**config.mk**
```make
export PLATFORM = ihp-sg13g2
export DESIGN_NAME = alu_vec_pipe
export DESIGN_NICKNAME = d
export VERILOG_FILES = /design/src/rtl/alu_vec_pipe.sv
export SDC_FILE = /design/constraint.sdc
export NUM_CORES = 1
export LEC_CHECK = 0
export BUFFER_PORTS_ARGS = -buffer_cell sg13g2_buf_2
export CORE_AREA = 20 20 147 150
export CTS_CLUSTER_DIAMETER = 30
export DETAILED_ROUTE_END_ITERATION = 7
export DIE_AREA = 0 0 167 170
export PLACE_DENSITY = 0.68
export SLEW_MARGIN = 20
export SYNTH_ARGS = -nofsm -noshare
export SYNTH_HDL_FRONTEND = slang
export SYNTH_SLANG_ARGS = --single-unit
```
**constraint.sdc**
```tcl
create_clock -name clk -period 2.79 [get_ports clk]
set_input_delay 0.558 -clock clk [delete_from_list [all_inputs] [get_ports clk]]
set_output_delay 0.558 -clock clk [all_outputs]
set_load 0.005 [all_outputs]
```
**src/rtl/alu_vec_pipe.sv**
```systemverilog
// Registered multi-lane ALU with valid/ready handshakes on both sides.
// Define ALU_MUL_EN to build the iterative shift-add multiplier for opcode 111.
module alu_vec_pipe #(
  parameter int WIDTH = 16,
  parameter int LANES = 1
) (
  input  logic                     clk,
  input  logic                     rst_n,
  input  logic                     in_valid,
  output logic                     in_ready,
  input  logic [LANES*WIDTH-1:0]   A,
  input  logic [LANES*WIDTH-1:0]   B,
  input  logic [2:0]               ALUControl,
  output logic                     out_valid,
  input  logic                     out_ready,
  output logic [LANES*WIDTH-1:0]   Res,
  output logic [5*LANES-1:0]       Flags
);
  localparam int SH = $clog2(WIDTH);
  localparam logic [2:0] OP_ADD  = 3'b000;
  localparam logic [2:0] OP_SUB  = 3'b001;
  localparam logic [2:0] OP_AND  = 3'b010;
  localparam logic [2:0] OP_OR   = 3'b011;
  localparam logic [2:0] OP_XOR  = 3'b100;
  localparam logic [2:0] OP_SHL  = 3'b101;
  localparam logic [2:0] OP_ADDS = 3'b110;

  logic                   accept;
  logic                   single_op;
  logic [LANES*WIDTH-1:0] alu_res;
  logic [5*LANES-1:0]     alu_flags;

  assign accept = in_valid && in_ready;

`ifdef ALU_MUL_EN
  localparam logic [2:0]    OP_MUL   = 3'b111;
  localparam logic [0:0]    IDLE     = 1'b0;
  localparam logic [0:0]    MUL      = 1'b1;
  localparam logic [SH-1:0] CNT_LAST = SH'(WIDTH - 1);

  logic [0:0]               state_reg;
  logic [SH-1:0]            count_reg;
  logic [LANES*2*WIDTH-1:0] acc_reg, acc_next;
  logic [LANES*2*WIDTH-1:0] mcand_reg, mcand_next, mcand_load;
  logic [LANES*WIDTH-1:0]   mplier_reg, mplier_next;
  logic [LANES*WIDTH-1:0]   mul_res;
  logic [5*LANES-1:0]       mul_flags;
  logic                     start_mul;
  logic                     mul_done;

  assign start_mul = accept && (ALUControl == OP_MUL);
  assign single_op = accept && (ALUControl != OP_MUL);
  assign mul_done  = (state_reg == MUL) && (count_reg == CNT_LAST);
  assign in_ready  = (state_reg == IDLE) && (!out_valid || out_ready);
`else
  assign single_op = accept;
  assign in_ready  = !out_valid || out_ready;
`endif

  genvar gi;
  generate
    for (gi = 0; gi < LANES; gi++) begin : g_lane
      logic [WIDTH-1:0] a, b, res;
      logic [WIDTH:0]   sum, diff, shl;
      logic             c, v, sat;

      assign a    = A[gi*WIDTH +: WIDTH];
      assign b    = B[gi*WIDTH +: WIDTH];
      assign sum  = {1'b0, a} + {1'b0, b};
      assign diff = {1'b0, a} - {1'b0, b};
      // The extra top bit catches the last bit shifted out; it stays 0 for a zero shift.
      assign shl  = {1'b0, a} << b[SH-1:0];

      always_comb begin
        res = '0;
        c   = 1'b0;
        v   = 1'b0;
        sat = 1'b0;
        case (ALUControl)
          OP_ADD: begin
            res = sum[WIDTH-1:0];
            c   = sum[WIDTH];
            v   = (a[WIDTH-1] == b[WIDTH-1]) && (sum[WIDTH-1] != a[WIDTH-1]);
          end
          OP_SUB: begin
            res = diff[WIDTH-1:0];
            c   = !diff[WIDTH];
            v   = (a[WIDTH-1] != b[WIDTH-1]) && (diff[WIDTH-1] != a[WIDTH-1]);
          end
          OP_AND: res = a & b;
          OP_OR:  res = a | b;
          OP_XOR: res = a ^ b;
          OP_SHL: begin
            res = shl[WIDTH-1:0];
            c   = shl[WIDTH];
          end
          OP_ADDS: begin
            res = sum[WIDTH] ? '1 : sum[WIDTH-1:0];
            c   = sum[WIDTH];
            sat = sum[WIDTH];
          end
          default: res = '0;
        endcase
      end

      assign alu_res[gi*WIDTH +: WIDTH] = res;
      assign alu_flags[gi*5 +: 5]       = {res[WIDTH-1], (res == '0), c, v, sat};

`ifdef ALU_MUL_EN
      logic [2*WIDTH-1:0] mcand, acc_step;
      logic [WIDTH-1:0]   mplier;
      logic               hi_nz;

      assign mcand    = mcand_reg[gi*2*WIDTH +: 2*WIDTH];
      assign mplier   = mplier_reg[gi*WIDTH +: WIDTH];
      assign acc_step = acc_reg[gi*2*WIDTH +: 2*WIDTH] + (mplier[0] ? mcand : '0);
      assign hi_nz    = (acc_step[2*WIDTH-1:WIDTH] != '0);

      assign acc_next[gi*2*WIDTH +: 2*WIDTH]   = acc_step;
      assign mcand_next[gi*2*WIDTH +: 2*WIDTH] = mcand << 1;
      assign mcand_load[gi*2*WIDTH +: 2*WIDTH] = {{WIDTH{1'b0}}, a};
      assign mplier_next[gi*WIDTH +: WIDTH]    = mplier >> 1;
      assign mul_res[gi*WIDTH +: WIDTH]        = acc_step[WIDTH-1:0];
      assign mul_flags[gi*5 +: 5] =
        {acc_step[WIDTH-1], (acc_step[WIDTH-1:0] == '0), hi_nz, hi_nz, 1'b0};
`endif
    end
  endgenerate

`ifdef ALU_MUL_EN
  // Final iteration's sum is written straight to Res, so latency is exactly WIDTH.
  always_ff @(posedge clk or negedge rst_n) begin
    if (!rst_n) begin
      state_reg  <= IDLE;
      count_reg  <= '0;
      acc_reg    <= '0;
      mcand_reg  <= '0;
      mplier_reg <= '0;
    end else if (start_mul) begin
      state_reg  <= MUL;
      count_reg  <= '0;
      acc_reg    <= '0;
      mcand_reg  <= mcand_load;
      mplier_reg <= B;
    end else if (state_reg == MUL) begin
      acc_reg    <= acc_next;
      mcand_reg  <= mcand_next;
      mplier_reg <= mplier_next;
      count_reg  <= count_reg + 1'b1;
      if (mul_done) begin
        state_reg <= IDLE;
        count_reg <= '0;
      end
    end
  end
`endif

  always_ff @(posedge clk or negedge rst_n) begin
    if (!rst_n) begin
      out_valid <= 1'b0;
      Res       <= '0;
      Flags     <= '0;
    end else if (single_op) begin
      out_valid <= 1'b1;
      Res       <= alu_res;
      Flags     <= alu_flags;
`ifdef ALU_MUL_EN
    end else if (mul_done) begin
      out_valid <= 1'b1;
      Res       <= mul_res;
      Flags     <= mul_flags;
`endif
    end else if (out_valid && out_ready) begin
      out_valid <= 1'b0;
    end
  end
endmodule

```
==> reports/qor.txt <==
Cell Rows -> 33
#FFs+latches synth -> 21
Power Density -> 139 nW/um^2
clock buffers created by TritonCTS -> 5
kind of cell adding the most delay to the critical path -> compound AO/OA/AOI/OAI gates
routed len/inst -> 28.0 um
Worst Skew -> 0.00315 ns
core area -> 15800 sq um
worst-path maximum fanout -> 7
nets -> 859
via count -> 5763
final hold vios -> 0
synth warn -> 1
Final Instance Area -> 8840 sq um
fmax -> 370 MHz
height of the die -> 170 um
Post-Place Cells -> 813
Clock Path Buffers -> 2
Total Routed Length -> 23.0 mm
WHS -> 0.300 ns
vias per cell -> 7.02
RSZ-0062 raised after global routing -> no
num ports -> 62
Root Buffer -> buf_4
max-slew violations -> 0
Final HPWL DP -> 19.3 mm
Clock Latency Late Sink -> 0.19 ns
max cap viols -> 0
# Post-CTS Setup Buffers -> 0
FF/Latch Area -> 1030 sq um
Peak VDD IR -> 2.88 mV
CTS Sinks -> 21
HP Class -> reg2reg
clock slew at reported path FFs -> 0.04 ns
Crit. End Element -> flip-flop
crit-path max cell delay -> 0.28 ns
element type at the critical path start -> input port
final setup fails -> 0
GPL Wtd Cong -> 0.539
GR Util All Layers -> 10.5%
initial cell density of the core -> 50.0%
Synth cell types -> 37
area post-placement -> 8740 sq um
Die Span X -> 167 um
Post-Route Setup TNS -> 0 ns
synth top area cells -> dfrbpq_1, o21ai_1, nand2_1
syn_area_per_cell -> 11.3 sq um
share of cells above drive strength 1 -> 10.8%
cell area after synthesis -> 7900 sq um
register area share after synthesis -> 13.0%
initial antenna violation count -> 0
Synth top area share -> 13.0%
Leak -> 461 nW
diodes inserted -> 0
status -> complete, no violations
fin crit period -> 2.70 ns
worst slew pin tran -> 0.321 ns
Pre-Repair DR Iteration Count -> 4
max-fanout violation count -> 0
Tot Pwr -> 1.22 mW
CP cell instances -> buf_2 -> nand2b_2 -> o21ai_1 -> nand4_1 -> a221oi_1 -> a221oi_1 -> a21oi_1 -> nand4_1 -> a221oi_1 -> mux2_1 -> or4_1 -> nor4_2 -> a21o_1
global-route wire length before repair -> 35.2 mm
Worst EP required -> 2.87 ns
1st-iter DRT viols -> 473
WP data arrival -> 2.78 ns
vias in the first global route -> 5427
Slew HR -> 87.2%
H-tree depth -> 2
Buf/Inv on CP -> 1
Post-Syn Instances -> 702
CP max stage cell -> a221oi_1
CTS tree -> done
final non-filler cell total -> 821
fin crit share -> 96.9%
kind of critical path -> in2reg
# fillers -> 1009
post-route ant nets -> 0
drt drc -> 0
n_taps -> 0
syn_nets -> 741
IO buf count -> 61
Most common cell on crit path -> a221oi_1
area growth from synthesis to layout -> 11.9%
largest net degree at the start of global routing -> 9
footprint of the multi-input gates -> 6070 sq um
die area -> 28400 sq um
total gr overflow -> 0
largest area contributor in the synthesized netlist -> dfrbpq_1
==> placed cells by master (no fill, tap or decap), drive strengths merged <==
master and instances:
buf 187, nand2 76, o21ai 75, nor2 53
a21oi 52, inv 37, a221oi 34, nor3 29
mux2 26, nand2b 25, nand3 24, a22oi 23
dfrbpq 21, a21o 21, nor2b 19, nand4 16
xor2 15, or2 15, nor4 15, and3 12
and2 12, xnor2 10, and4 7, nand3b 5
mux4 5, or4 5, or3 2
==> cells by family (layout without fill, tap and decap cells) <==
family	count (synthesis)	in the layout	synth area share, %
AND/OR/NAND/NOR	315	315	36.2
multiplexers	31	31	8.38
flip-flops	21	21	13.0
buffers and inverters	105	224	10.4
XOR/XNOR	25	25	4.59
AO/OA/AOI/OAI	205	205	27.4
==> state kept, by name (all words and copies together), names as in the netlist <==
name	cells
Res	16
out_valid	1
Flags	4
==> worst paths after layout <==
kind                           start  endpoint  slack (ns)  cells past startpoint
min in group asynchronous      rst_n    Res[5]        0.61                      1
max                             A[0]  Flags[3]        0.09                     13
min reg2reg                 Flags[2]  Flags[2]        0.30                      2
max in group asynchronous      rst_n   Res[12]        1.88                      2
min                         Flags[2]  Flags[2]        0.30                      2
max reg2reg                out_valid   Res[14]        1.38                      7
==> cells in the mapped netlist, drive strengths merged <==
master,number
inv,34
mux2,26
nand3b,5
and3,12
nor4,15
or2,15
nand2b,25
nor2b,19
and2,12
buf,71
nand3,24
mux4,5
or4,5
o21ai,75
or3,2
and4,7
a21oi,52
xor2,15
dfrbpq,21
nor2,53
a221oi,34
nor3,29
xnor2,10
a21o,21
nand2,76
a22oi,23
nand4,16
==> cell type report <==
type / instances / share of cell area (%)
multi-input cells: 576 / 68.6
clock buffers: 5 / 0.821
flip-flops and latches: 21 / 11.6
inverters: 34 / 2.09
clock inverters: 3 / 0.185
repair buffers: 182 / 16.6
==> tightest hold or removal path, delay by kind of cell (launching register included) <==
family	cells	cell delay [ns]
compound gates	1	0.05
flops	1	0.18
buf+inv	1	0.03
==> what timing repair did <==
action | in CTS | in global routing
endpoints found under the hold margin | 0 | 0
resized for setup | 0 | 1
setup endpoints to repair | 0 | 1
hold buffers | 0 | 0
==> layer usage <==
layer	wire length, um	share of wire, %	up-vias	GRT usage (%)
Metal1	-	-	2776	-
Metal2	11300	49	2673	27.6
Metal3	9810	43	314	15.5
Metal4	1900	8.2	0	0.451
Metal5	0	0	-	0
==> where the power goes <==
| part | internal [mW] | total, mW | switching (mW) |
|---|---|---|---|
| Sequential | 0.468 | 0.484 | 0.0158 |
| Clock | 0.0694 | 0.144 | 0.0740 |
| Combinational | 0.251 | 0.597 | 0.345 |
==> stage by stage <==
step / utilization [%] / worst slack (ns)
after detailed placement: 55.3 / -0.0412
after CTS: 55.9 / 0.155
after global placement: 55.3 / 0.0163
final: 55.9 / 0.0878
after floorplan: - / 0.219
after global routing: 55.9 / 0.00583
No activity file was read; power rests on OpenSTA's default activity.
